### src/rtl/hex_ascii_pkg.sv
// Shared types and ASCII constants for the hex word sender.
// Imported by the character converter and the sender FSM.
package hex_ascii_pkg;

  typedef enum logic [1:0] {
    IDLE,
    LOAD,
    ACCEPT,
    DRAIN
  } hex_tx_state_t;

  localparam logic [7:0] ASCII_CR   = 8'h0D;
  localparam logic [7:0] ASCII_LF   = 8'h0A;
  localparam logic [7:0] ASCII_ZERO = 8'h30;
  localparam logic [7:0] ASCII_UA   = 8'h41;
  localparam logic [7:0] ASCII_LA   = 8'h61;

endpackage

### src/rtl/hex_to_char.sv
// Nibble to ASCII hex digit, the counterpart of the receive-side
// character-to-hex decoder.
module hex_to_char
  import hex_ascii_pkg::*;
#(
  parameter bit UPPERCASE = 1'b1
) (
  input  logic [3:0] i_nibble,
  output logic [7:0] o_char
);

  logic [7:0] w_n;
  logic [7:0] w_alpha;

  assign w_n     = {4'h0, i_nibble};
  assign w_alpha = UPPERCASE ? ASCII_UA : ASCII_LA;

  always_comb begin
    o_char = ASCII_ZERO + w_n;
    unique case (1'b1)
      (i_nibble < 4'd10): o_char = ASCII_ZERO + w_n;
      default:            o_char = w_alpha + w_n - 8'd10;
    endcase
  end

endmodule

### src/rtl/hex_word_sender.sv
// Prints a word as ASCII hex (MSB nibble first, optional CR LF)
// through a UART transmitter's newData/dataIn/done handshake.
module hex_word_sender
  import hex_ascii_pkg::*;
#(
  parameter int NIBBLES     = 4,
  parameter bit UPPERCASE   = 1'b1,
  parameter bit APPEND_CRLF = 1'b1
) (
  input  logic                   clk,
  input  logic                   reset_n,
  input  logic                   start,
  input  logic [4*NIBBLES-1:0]   word,
  output logic                   busy,
  output logic                   done,
  output logic                   tx_new,
  output logic [7:0]             tx_data,
  input  logic                   tx_done
);

  localparam int W  = 4 * NIBBLES;
  localparam int N  = NIBBLES + (APPEND_CRLF ? 2 : 0);
  localparam int IW = $clog2(NIBBLES + 2);

  localparam logic [IW-1:0] DIGITS = IW'(NIBBLES);
  localparam logic [IW-1:0] LAST   = IW'(N - 1);

  hex_tx_state_t r_state;
  logic [W-1:0]  r_word;
  logic [IW-1:0] r_idx;
  logic          r_busy;
  logic          r_done;
  logic          r_tx_new;
  logic [7:0]    r_tx_data;

  logic [7:0]    w_hex;
  logic [7:0]    w_char;

  // The latched word shifts left as digits go out, so the
  // converter always looks at the top nibble.
  hex_to_char #(
    .UPPERCASE (UPPERCASE)
  ) u_h2c (
    .i_nibble (r_word[W-1 -: 4]),
    .o_char   (w_hex)
  );

  always_comb begin
    w_char = ASCII_LF;
    unique case (1'b1)
      (r_idx < DIGITS):  w_char = w_hex;
      (r_idx == DIGITS): w_char = ASCII_CR;
      default:           w_char = ASCII_LF;
    endcase
  end

  always_ff @(posedge clk or negedge reset_n) begin
    if (!reset_n) begin
      r_state   <= IDLE;
      r_word    <= '0;
      r_idx     <= '0;
      r_busy    <= 1'b0;
      r_done    <= 1'b0;
      r_tx_new  <= 1'b0;
      r_tx_data <= 8'h00;
    end else begin
      r_done <= 1'b0;
      case (r_state)
        IDLE: begin
          if (start) begin
            r_word  <= word;
            r_idx   <= '0;
            r_busy  <= 1'b1;
            r_state <= LOAD;
          end
        end
        LOAD: begin
          if (tx_done) begin
            r_tx_new  <= 1'b1;
            r_tx_data <= w_char;
            if (r_idx < DIGITS) begin
              r_word <= r_word << 4;
            end
            r_state <= ACCEPT;
          end
        end
        ACCEPT: begin
          r_tx_new <= 1'b0;
          if (!tx_done) begin
            r_state <= DRAIN;
          end
        end
        DRAIN: begin
          if (tx_done) begin
            if (r_idx == LAST) begin
              r_done  <= 1'b1;
              r_busy  <= 1'b0;
              r_state <= IDLE;
            end else begin
              r_idx   <= r_idx + IW'(1);
              r_state <= LOAD;
            end
          end
        end
        default: r_state <= IDLE;
      endcase
    end
  end

  assign busy    = r_busy;
  assign done    = r_done;
  assign tx_new  = r_tx_new;
  assign tx_data = r_tx_data;

endmodule

### config.mk
export PLATFORM = ihp-sg13g2
export DESIGN_NAME = hex_word_sender
export DESIGN_NICKNAME = d
export VERILOG_FILES = /design/src/rtl/hex_ascii_pkg.sv /design/src/rtl/hex_to_char.sv /design/src/rtl/hex_word_sender.sv
export SDC_FILE = /design/constraint.sdc
export NUM_CORES = 1
export LEC_CHECK = 0
export BUFFER_PORTS_ARGS = -buffer_cell sg13g2_buf_2
export CAP_MARGIN = 30
export CELL_PAD_IN_SITES_DETAIL_PLACEMENT = 1
export CELL_PAD_IN_SITES_GLOBAL_PLACEMENT = 1
export CORE_MARGIN = 35
export CORE_UTILIZATION = 30
export CTS_CLUSTER_SIZE = 4
export DETAILED_ROUTE_END_ITERATION = 8
export HOLD_SLACK_MARGIN = 0.12
export PLACE_DENSITY = 0.63
export SETUP_SLACK_MARGIN = 0.1
export SLEW_MARGIN = 25
export SYNTH_ARGS = -nofsm -noshare
export SYNTH_HDL_FRONTEND = slang
export SYNTH_SLANG_ARGS = --single-unit
### constraint.sdc
create_clock -name clk -period 1 [get_ports clk]
set_input_delay 0.1 -clock clk [delete_from_list [all_inputs] [get_ports clk]]
set_output_delay 0.1 -clock clk [all_outputs]
set_load 0.01 [all_outputs]
# Word level (Yosys, flattened, before mapping)
# Index checks and enable logic that the tools add are counted.
# classes
muxes	25
add_sub_neg	4
eq_ne	12
magnitude_cmp	2
reduce_logical	10
# op_table
operator	count
two-way mux 16 bit	3
one-hot mux 16 bit (2 select lines)	1
one-hot mux 8 bit (2 select lines)	1
AND reduction 4 bit	4
inequality test 2 bit, second input constant	7
two-way mux 3 bit	3
adder 7 x 4 -> 8 bit, first input constant	1
two-way mux 1 bit	8
two-way mux 2 bit	4
two-way mux 8 bit	1
one-hot mux 2 bit (4 select lines)	1
subtractor 8 x 4 -> 8 bit, second input constant	1
adder 6 x 4 -> 7 bit, first input constant	1
== test 3 bit, second input constant	2
one-hot mux 3 bit (2 select lines)	1
nonzero test 2 bit	3
== test 2 bit, second input constant	2
less-than comparator 4 bit, second input constant	1
one-hot mux 1 bit (2 select lines)	2
AND reduction 2 bit	2
adder 3 x 1 -> 3 bit, second input constant	1
less-than comparator 3 bit, second input constant	1
== test 2 x 1 -> 1 bit, second input constant	1
logical NOT 2 bit	1
# totals
in_bits	20
wordCells	60
out_inout_bits	11
ff_bits	32

# Logic depth before layout (Yosys ltp)
# Gate-level depths: netlist of the first run.
# logic_depth
word_depth	4
mapped_depth	6
ltp_nobuf	4

# By module
# A second synthesis of the first run with hierarchy kept.
# unflattened
hier_cells	148
area_unflattened_um2	2952.0
# by_module_without_submodules
mod	seq_area_each_um2	n_inst	area_each_um2	cells_per_inst
hex_word_sender	1567.6	1	2826.8	134
hex_to_char	0.0	1	125.2	14

# Worst setup path after synthesis of the first run
# Ideal clock, no wire load.
# synth_path
path_type	register -> register
startpoint	reg r_state[0]
endpoint	reg r_word[13]
arrival_ps	760
setup_slack_ps	118
period_less_slack_ps	882
path_stages_with_launch	6
setup_ps	122
t_required_ps	878
n_path_buf	2
cell_sequence	dfrbpq_1 > buf_8 > nand3b_1 > a21oi_2 > buf_8 > mux2_1
# synth_via
elab_chain_len	3
elab_cells_between_ends	8
cone_classes	4 x eq/ne; 1 x mux; 3 x reduce/logical
# synth_lines
item	line	rtl
from (decl)	hex_word_sender.sv:28	hex_tx_state_t r_state;
from (signal assigned)	hex_word_sender.sv:59	r_state <= IDLE;
from (signal assigned)	hex_word_sender.sv:74	r_state <= LOAD;
from (signal assigned)	hex_word_sender.sv:84	r_state <= ACCEPT;
== test 2 x 1 -> 1 bit / logical NOT 2 bit (equally long branches)	hex_word_sender.sv:68	case (r_state)
inequality test 2 bit (no line) / nonzero test 2 bit (equally long branches)	--	
AND reduction 4 bit (no line)	--	
to (signal assigned)	hex_word_sender.sv:71	r_word <= word;
to (signal assigned)	hex_word_sender.sv:82	r_word <= r_word << 4;
to (decl)	hex_word_sender.sv:29	logic [W-1:0] r_word;
# Several ways; a longest one is shown, not always the timed one.
# A chain may end at the register's enable or synchronous reset.

# Worst setup path after layout of the first run
# layout_path
startpoint	reg r_state[0]
endpoint	reg r_word[9]
# The elaborated chain is that of the path after synthesis.

==> results of run 1 <==
==> placed cells by master (no fill, tap or decap) <==
| cell type | synthesis | layout |
|---|---|---|
| dfrbpq_1 | 30 | 27 |
| buf_2 | 1 | 34 |
| or2_2 | 1 | 1 |
| nor2_1 | 3 | 2 |
| nor2_2 | 0 | 1 |
| nand2b_1 | 6 | 6 |
| xor2_1 | 1 | 1 |
| tielo | 1 | 1 |
| a22oi_1 | 4 | 4 |
| or2_1 | 2 | 2 |
| dlygate4sd3_1 | 0 | 6 |
| a21oi_1 | 5 | 5 |
| nand4_1 | 1 | 1 |
| dfrbpq_2 | 0 | 3 |
| a21o_1 | 3 | 2 |
| buf_4 | 2 | 10 |
| buf_1 | 2 | 13 |
| nand2_1 | 6 | 6 |
| nand2b_2 | 1 | 1 |
| xnor2_1 | 1 | 1 |
| nor3_1 | 3 | 3 |
| nor3_2 | 1 | 1 |
| nor2b_1 | 3 | 3 |
| a21o_2 | 0 | 1 |
| mux2_1 | 26 | 26 |
| o21ai_1 | 12 | 12 |
| nand3b_1 | 1 | 1 |
| inv_1 | 10 | 12 |
| buf_8 | 2 | 5 |
| a21oi_2 | 1 | 1 |
| nand3_1 | 3 | 3 |
==> power groups by stage <==
stage	clock [W]	combinational, W	sequential [W]
global placement	0	0.00146	0.00262
global route	0.000693	0.00189	0.00268
CTS	0.000647	0.00172	0.00263
detailed placement	0	0.00152	0.00264
floorplan	0	0.00124	0.00260
finish	0.000621	0.00173	0.00263
==> cell type report <==
cell class / count / area, sq um
fillers: 591 / 5269
flip-flops and latches: 30 / 1475
multi-input cells: 84 / 1041
repair buffers: 59 / 633.2
clock buffers: 9 / 130.6
inverters: 10 / 54.43
clock inverters: 2 / 10.89
tie cells: 1 / 7.258
==> how the worst min path moves through the flow <==
stage | start | to | slack [ns] | depth (start not counted)
after global placement | tx_data[1] | tx_data[1] | 0.27 | 2
after global routing | word[14] | r_word[14] | 0.14 | 3
after floorplan | reset_n | busy | 0.20 | 0
final | word[11] | r_word[11] | 0.16 | 3
after CTS | word[11] | r_word[11] | 0.14 | 3
after detailed placement | tx_data[3] | tx_data[3] | 0.28 | 2
==> registers in the layout, indices dropped and copies added, names as in the netlist <==
| register | cells |
|---|---|
| r_idx | 3 |
| tx_data | 6 |
| r_word | 16 |
| r_state | 2 |
| busy | 1 |
| done | 1 |
| tx_new | 1 |
==> cell families (layout without fill, tap and decap cells) <==
group                     count (synthesis)  in the layout  share of synthesized area [%]
AOI/OAI and AO/OA                        25             25                          9.226
xor gates and xnor gates                  2              2                          1.070
buffers and inverters                    18             80                          7.358
DFF                                      30             30                          54.18
muxes                                    26             26                          17.39
other                                     1              1                         0.2676
and+or+nand+nor                          31             31                          10.50
==> metrics by stage <==
stage          hold slack, ns  cells  utilization (%)  setup WS, ns
2_1_floorplan          0.1970    133                -        0.1179
3_3_place_gp           0.2707    170            34.41       0.05540
3_5_place_dp           0.2756    170            34.41       0.01421
4_1_cts                0.1447    191            38.45       0.08467
5_1_grt                0.1407    195            38.89       0.05412
6_report               0.1592    195            38.89       0.09097
==> worst max-delay path, stage by stage, from the launching register on <==
cell and delay [ns]:
dfrbpq_2 0.20, buf_8 0.08, nand2b_1 0.10, a21oi_2 0.13, buf_8 0.12, mux2_1 0.16
==> what timing repair did <==
item	CTS	global route
setup buffers	4	4
endpoints found under the setup margin	21	24
gates resized for setup	12	4
hold buffers	6	0
endpoints found under the hold margin	8	0
pin swaps	3	5
==> metal layers <==
layer	part of all wire, %	global-route usage [%]	wire, um
Metal2	53	6.813	2928
Metal3	47	5.012	2616
Metal4	0.56	0	31
Metal5	0	0	0
==> flow_summary.json, run 1 <==
{
  "outcome": "finished, final reports clean",
  "crit_end": "r_word[9]",
  "cts_made_buffers": 9,
  "clockRootBuffer": "buf_4",
  "first_global_vias": 1233,
  "yosysUniqueCellTypes": 28,
  "syn_to_final_growth_pct": 23.61,
  "drt-pass1-iter-count": 4,
  "setup_violations": 0,
  "grt_max_degree": 9,
  "cts.clk_slew.worst_paths_ns": 0.04,
  "cap_violations": 0,
  "p_total_w": 0.004981,
  "gp_congestion": 0.5120,
  "antenna_left": 0,
  "grt_pass1_wl_um": 8265,
  "maxSlewViolCount": 0,
  "cts.sinks": 30,
  "dpl-instance-area_sq_um": 2967,
  "finalCritPeriodShare_pct": 90.90,
  "seq_power_share_pct": 52.8,
  "die_y_um": 165.1,
  "drcViolationCount": 0,
  "drive_gt1_share_pct": 29.74,
  "ioPinCount": 31,
  "syn_area_sq_um": 2713,
  "netlist_top_cells_count": "30 x dfrbpq_1, 26 x mux2_1, 12 x o21ai_1",
  "synth.most_common_cell": "dfrbpq_1",
  "reg2reg_to": "r_word[9]",
  "cp-end-kind": "flop",
  "start_util_pct": 31.46,
  "antenna_found_initial": 0,
  "routed_wl_um": 5575,
  "drv_fanout": 0,
  "worstMarginPinSlew_ns": 0.2103,
  "worst_ir_drop_vdd_v": 0.007077,
  "synth_top_cell_by_area": "dfrbpq_1",
  "crit_path_start": "r_state[0]",
  "crit_fanout": 8,
  "hold_violations": 0,
  "fp.coreArea_sq_um": 8622,
  "synthFlopType": "dfrbpq_1",
  "ys_ff_latch": 30,
  "place_hpwl_um": 4418,
  "taps": 0,
  "critPathLaunchType": "flop",
  "grt-ovfl-total": 0,
  "slew_headroom_pct": 91.61,
  "drt_iter0_drc": 39,
  "nets": 215,
  "vias": 1106,
  "clk_path_buf_depth": 2,
  "h-tree-depth": 3,
  "yosys_warnings": 1,
  "n_antenna_cell": 0,
  "switchingPower_w": 0.001201,
  "numPortBuffers": 29,
  "final_area_sq_um": 3353,
  "syn_nets": 153,
  "rsz0062_at_grt": "true",
  "worstHoldPathType": "primary input to flop",
  "pwr-share-comb_pct": 34.8,
  "netSwitchingFraction_pct": 24.12,
  "worstSkewPairLatency_ns": 0.22,
  "yosysSeqAreaShare_pct": 54.18,
  "ff2ff_setup_slack_ns": 0.09,
  "power_leakage_nw": 335.5,
  "clkPwrFrac_pct": 12.5,
  "cp.required_ns": 1.10,
  "crit_type": "flop to flop",
  "p_int_w": 0.003779,
  "max_freq_mhz": 1100,
  "wire_per_inst_um": 28.59,
  "track_usage_pct": 2.912,
  "dieArea_sq_um": 27250,
  "synthTopCellsByArea": "dfrbpq_1 54%, mux2_1 17%, o21ai_1 4.0%",
  "rows": 24,
  "viasPerCell": 5.672,
  "skew_ns": 0.003962,
  "avgSynthCellArea_sq_um": 20.39,
  "synth_top_area_share_pct": 54.18,
  "tns_ns": 0,
  "min_period_ns": 0.9090,
  "cp.arrival_ns": 1.01,
  "cts_tree": "done",
  "r2r-start": "r_state[0]",
  "synth_cells": 133,
  "fp.dieW_um": 165.1,
  "reg2reg_depth": 5,
  "power.density_nw_per_um2": 1485
}
(Power assumes the default switching activity.)
==> run 2: changes to the inputs <==
--- a/config.mk
+++ b/config.mk
@@ -19,4 +19,5 @@
 export SLEW_MARGIN = 25
 export SYNTH_ARGS = -nofsm -noshare
 export SYNTH_HDL_FRONTEND = slang
+export SYNTH_HIERARCHICAL = 1
 export SYNTH_SLANG_ARGS = --single-unit
==> run 2 against run 1 <==
Wire length grew 9.5%. Power is 13% higher. Critical path depth up 1. Fmax fell by 4.1%. Final cell count up 13%. Utilization rose by 1.3 points. Sequential cell count is 2 higher. First-iteration DRC count rose by 95%. Count of clock-buffer cells in the layout grew 7. Combinational power increased by 22%. Non-clock buffer count grew 8. Largest power group unchanged.
==> flow_summary.json, run 2 <==
{
  "worstHoldPathType": "primary input to flop",
  "taps": 0,
  "die_y_um": 169.2,
  "ioPinCount": 31,
  "cp-end-kind": "flop",
  "drv_fanout": 0,
  "power_leakage_nw": 355.6,
  "critPathLaunchType": "flop",
  "min_period_ns": 0.9475,
  "outcome": "finished, final reports clean",
  "first_global_vias": 1332,
  "yosysSeqAreaShare_pct": 53.10,
  "hold_violations": 0,
  "synth_cells": 148,
  "gp_congestion": 0.5083,
  "p_int_w": 0.004254,
  "synth.most_common_cell": "dfrbpq_1",
  "setup_ws_ns": 0.05249,
  "cp.required_ns": 1.10,
  "h-tree-depth": 3,
  "cts.sinks": 32,
  "worst_ir_drop_vdd_v": 0.008205,
  "crit_fanout": 4,
  "clk_path_buf_depth": 2,
  "slew_headroom_pct": 91.76,
  "dpl.cell_count": 193,
  "synthFlopType": "dfrbpq_1",
  "viasPerCell": 5.534,
  "avgSynthCellArea_sq_um": 19.95,
  "maxSlewViolCount": 0,
  "cts.clk_slew.worst_paths_ns": 0.04,
  "grt-ovfl-total": 0,
  "setup_violations": 0,
  "preCtsSetupSlack_ns": -0.06041,
  "top_register": "r_word",
  "drt-pass1-iter-count": 4,
  "worstSkewPairLatency_ns": 0.22,
  "drt_iter0_drc": 76,
  "finalCritPeriodShare_pct": 94.75,
  "nets": 236,
  "pwr-share-comb_pct": 37.5,
  "wire_per_inst_um": 27.62,
  "tns_ns": 0,
  "track_usage_pct": 2.954,
  "cts_tree": "done",
  "rsz0062_at_grt": "true",
  "dieArea_sq_um": 28630,
  "antenna_left": 0,
  "antenna_found_initial": 0,
  "synth_top_area_share_pct": 53.10,
  "netlist_top_cells_count": "32 x dfrbpq_1, 25 x mux2_1, 13 x o21ai_1",
  "drive_gt1_share_pct": 31.22,
  "clockRootBuffer": "buf_4",
  "final_common_cell": "buf_2",
  "synthTopCellsByArea": "dfrbpq_1 53%, mux2_1 15%, mux2_2 4.1%",
  "skew_ns": 0.005932,
  "rows": 25,
  "power.density_nw_per_um2": 1498,
  "ys_ff_latch": 32,
  "drcViolationCount": 0,
  "yosys_warnings": 4,
  "netSwitchingFraction_pct": 24.33,
  "max_freq_mhz": 1055,
  "routed_wl_um": 6105,
  "final_area_sq_um": 3752,
  "place_hpwl_um": 4696,
  "clkPwrFrac_pct": 13.0,
  "syn_area_sq_um": 2952,
  "cts_made_buffers": 9,
  "dpl-instance-area_sq_um": 3320,
  "fin_cells": 221,
  "vias": 1223,
  "syn_to_final_growth_pct": 27.11,
  "grt_max_degree": 9,
  "fp.coreArea_sq_um": 9344,
  "hold-worst-slack_ns": 0.1539,
  "layout_common_cells": "35 x buf_2, 29 x dfrbpq_1, 27 x buf_1",
  "cap_violations": 0,
  "start_util_pct": 31.59,
  "min_path_cells": 3,
  "synth_top_cell_by_area": "dfrbpq_1",
  "worstMarginPinSlew_ns": 0.2065,
  "fp.dieW_um": 169.2,
  "numPortBuffers": 30,
  "crit_type": "flop to flop",
  "largest_reg_flops": 16,
  "cp.arrival_ns": 1.05,
  "reg2reg_depth": 6,
  "seq_power_share_pct": 49.6,
  "n_antenna_cell": 0,
  "switchingPower_w": 0.001368,
  "grt_pass1_wl_um": 9151,
  "syn_nets": 168,
  "yosysUniqueCellTypes": 25
}
-- run 2: changes by cell type in the layout (fill, tap and decap cells not counted), sizes merged, moves of 4 or more --
cell,previous run,this run
mux2,26,31
buf,62,82
inv,12,8
nand2,6,11
a22oi,4,0
dlygate4sd3,6,1
and2,0,6
-- run 2: cell families (layout without fill, tap and decap cells) --
family,count (synthesis),count (layout),share of synthesized area (%)
XOR/XNOR,2,2,0.9834
flip-flops,32,32,53.10
other,1,1,0.2459
multiplexers,31,31,19.42
AO/OA/AOI/OAI,23,23,7.437
buffers and inverters,18,91,5.900
AND/OR/NAND/NOR,41,41,12.91
-- run 2: what timing repair did --
action | 4_1_cts | 5_1_grt
endpoints found under the hold margin | 0 | 1
setup endpoints to repair | 22 | 28
setup buffers | 3 | 8
pin swaps | 1 | 3
gates resized for setup | 7 | 19
hold buffers | 0 | 1
-- run 2: power groups by stage --
stage               Clock [W]  Combinational (W)  Sequential [W]
finish               0.000728            0.00211         0.00279
detailed placement          0            0.00181         0.00280
global route         0.000821            0.00230         0.00284
floorplan                   0            0.00133         0.00276
global placement            0            0.00173         0.00278
CTS                  0.000761            0.00187         0.00279
-- run 2: worst max-delay path: stages (launching register included) --
cell and delay, ns:
dfrbpq_2 0.21, buf_8 0.08, nand3b_1 0.11, a21oi_2 0.09, buf_8 0.10, buf_8 0.07, mux2_2 0.17
-- run 2: routing by layer --
layer / global-route usage (%) / wire length [um]
Metal2: 6.678 / 3152
Metal3: 5.264 / 2944
Metal4: 0 / 8
Metal5: 0 / 0
-- run 2: final timing paths --
kind | from | end | slack, ns
setup reg to reg | r_state[0] | r_word[3] | 0.05
max in group asynchronous | reset_n | tx_data[7] | 0.23
hold / removal | word[1] | r_word[1] | 0.15
setup / recovery | r_state[0] | r_word[3] | 0.05
min in group asynchronous | reset_n | done | 0.49
hold reg to reg | tx_data[4] | tx_data[4] | 0.29
-- run 2: layout make-up --
| class | count | area [sq um] |
|---|---|---|
| fillers | 652 | 5592 |
| flip-flops and latches | 32 | 1573 |
| multi-input cells | 97 | 1212 |
| repair buffers | 67 | 733.0 |
| clock buffers | 16 | 181.4 |
| inverters | 8 | 45.36 |
| tie cells | 1 | 7.258 |
-- run 2: metrics by stage --
step / total power, W / util (%)
after floorplan: 0.004088 / -
after global placement: 0.004516 / 35.53
after detailed placement: 0.004611 / 35.53
after CTS: 0.005422 / 37.96
after global routing: 0.005963 / 40.16
final: 0.005622 / 40.16
==> run 3: changes to the inputs <==
--- a/config.mk
+++ b/config.mk
@@ -15,7 +15,6 @@
 export DETAILED_ROUTE_END_ITERATION = 8
 export HOLD_SLACK_MARGIN = 0.12
 export PLACE_DENSITY = 0.63
-export SETUP_SLACK_MARGIN = 0.1
 export SLEW_MARGIN = 25
 export SYNTH_ARGS = -nofsm -noshare
 export SYNTH_HDL_FRONTEND = slang
==> run 3 against run 2 <==
Clock skew barely moved. Via count fell by 2.0%. Final cell count is 2.7% lower. Combinational power is 9% lower.
==> flow_summary.json, run 3 (synthesis results as in run 2) <==
{
  "cts.clk_slew.worst_paths_ns": 0.04,
  "layout_common_cells": "34 x buf_2, 31 x dfrbpq_1, 27 x buf_1",
  "worst-path-buf-inv": 3,
  "largest_reg_flops": 16,
  "drt-pass1-iter-count": 4,
  "worstMarginPinSlew_ns": 0.2065,
  "crit_path_top_delay_cell": "dfrbpq_2",
  "cp.arrival_ns": 1.08,
  "cp-end-kind": "flop",
  "drive_gt1_share_pct": 26.98,
  "power_leakage_nw": 360.7,
  "grt-ovfl-total": 0,
  "syn_to_final_growth_pct": 22.19,
  "die_y_um": 169.2,
  "start_util_pct": 31.59,
  "drt_iter0_drc": 38,
  "cp.required_ns": 1.10,
  "finalCritPeriodShare_pct": 98.25,
  "wire_per_inst_um": 28.45,
  "nets": 230,
  "cts.sinks": 32,
  "place_hpwl_um": 4696,
  "skew_ns": 0.005529,
  "fin_cells": 215,
  "antenna_found_initial": 0,
  "routed_wl_um": 6117,
  "antenna_left": 0,
  "fp.coreArea_sq_um": 9344,
  "outcome": "finished, final reports clean",
  "viasPerCell": 5.577,
  "tns_ns": 0,
  "worstSkewPairLatency_ns": 0.22,
  "maxSlewViolCount": 0,
  "hold_violations": 0,
  "clockRootBuffer": "buf_4",
  "dieArea_sq_um": 28630,
  "critPathLaunchType": "flop",
  "grt_max_degree": 9,
  "min_period_ns": 0.9825,
  "critPathMaxStageDelay_ns": 0.21,
  "clk_path_buf_depth": 2,
  "crit_family": "buffers and inverters",
  "track_usage_pct": 2.954,
  "dpl.cell_count": 193,
  "fp.dieW_um": 169.2,
  "route.metal4.wl_um": 7,
  "worst_ir_drop_vdd_v": 0.008314,
  "wl_metal2_um": 3164,
  "drcViolationCount": 0,
  "gp_congestion": 0.5083,
  "crit_fanout": 4,
  "setup_violations": 0,
  "rows": 25,
  "h-tree-depth": 3,
  "max_freq_mhz": 1018,
  "numPortBuffers": 30,
  "cts_made_buffers": 9,
  "metal3_length_um": 2945,
  "cp_cell_sequence": "buf_8 -> nand3b_1 -> a21oi_2 -> buf_8 -> buf_2 -> mux2_2",
  "ioPinCount": 31,
  "final_common_cell": "buf_2",
  "crit_top_cell": "buf_8",
  "power.density_nw_per_um2": 1506,
  "top_register": "r_word",
  "worstHoldPathType": "primary input to flop",
  "cts_tree": "done",
  "first_global_vias": 1332,
  "drv_fanout": 0,
  "vias": 1199,
  "taps": 0,
  "n_antenna_cell": 0,
  "cap_violations": 0,
  "slew_headroom_pct": 91.76,
  "crit_type": "flop to flop",
  "grt_pass1_wl_um": 9158
}
-- run 3: changes by cell type in the layout (fill, tap and decap cells not counted), moves of 2 or more --
cell / change
dfrbpq_1: +2
dfrbpq_2: -2
buf_4: -2
buf_8: -2
-- run 3: tightest hold or removal path: stages --
cell and delay [ns]:
buf_2 0.06, and2_1 0.06, mux2_2 0.12
-- run 3: path summary, 6_finish.rpt --
kind	startpoint	to	slack, ns	depth (start not counted)
worst min-delay path	word[1]	r_word[1]	0.15	3
max in group asynchronous	reset_n	tx_data[7]	0.23	3
min in group asynchronous	reset_n	done	0.49	2
worst min register to register	tx_data[5]	tx_data[5]	0.29	2
worst max register to register	r_state[0]	r_word[3]	0.02	6
worst max-delay path	r_state[0]	r_word[3]	0.02	6
-- run 3: cell type report --
| cell class | instances | area (sq um) |
|---|---|---|
| clock buffers | 16 | 181.4 |
| inverters | 8 | 43.55 |
| repair buffers | 61 | 602.4 |
| multi-input cells | 97 | 1203 |
| flip-flops and latches | 32 | 1569 |
| fillers | 661 | 5737 |
| tie cells | 1 | 7.258 |
-- run 3: metal layers --
layer,vias up,part of all wire (%),GRT usage (%)
Metal4,0,0.11,0
Metal5,-,0,0
Metal1,659,-,-
Metal3,2,48,5.277
Metal2,538,52,6.663
-- run 3: per-stage QoR --
step	cell area, sq um	total power, W	setup WS (ns)	hold WS (ns)	util (%)
floorplan	2954	0.004088	0.008631	0.1970	-
global placement	3320	0.004516	-0.01144	0.2708	35.53
detailed placement	3320	0.004611	-0.06041	0.2816	35.53
CTS	3524	0.005387	-0.02359	0.1220	37.71
global route	3607	0.005778	-0.004629	0.1400	38.60
finish	3607	0.005433	0.01752	0.1544	38.60
-- run 3: timing repair --
action | in CTS | in global routing
endpoints found under the setup margin | 14 | 22
pin swaps | 1 | 1
setup buffers | 2 | 3
gates cloned | 0 | 0
endpoints found under the hold margin | 0 | 1
hold buffers | 0 | 1
resized for setup | 2 | 6
-- run 3: where the power goes --
| part | total [W] | switching (W) | internal [W] |
|---|---|---|---|
| registers | 0.00278 | 0.000254 | 0.00253 |
| clock network | 0.000730 | 0.000323 | 0.000407 |
| logic | 0.00192 | 0.000764 | 0.00116 |
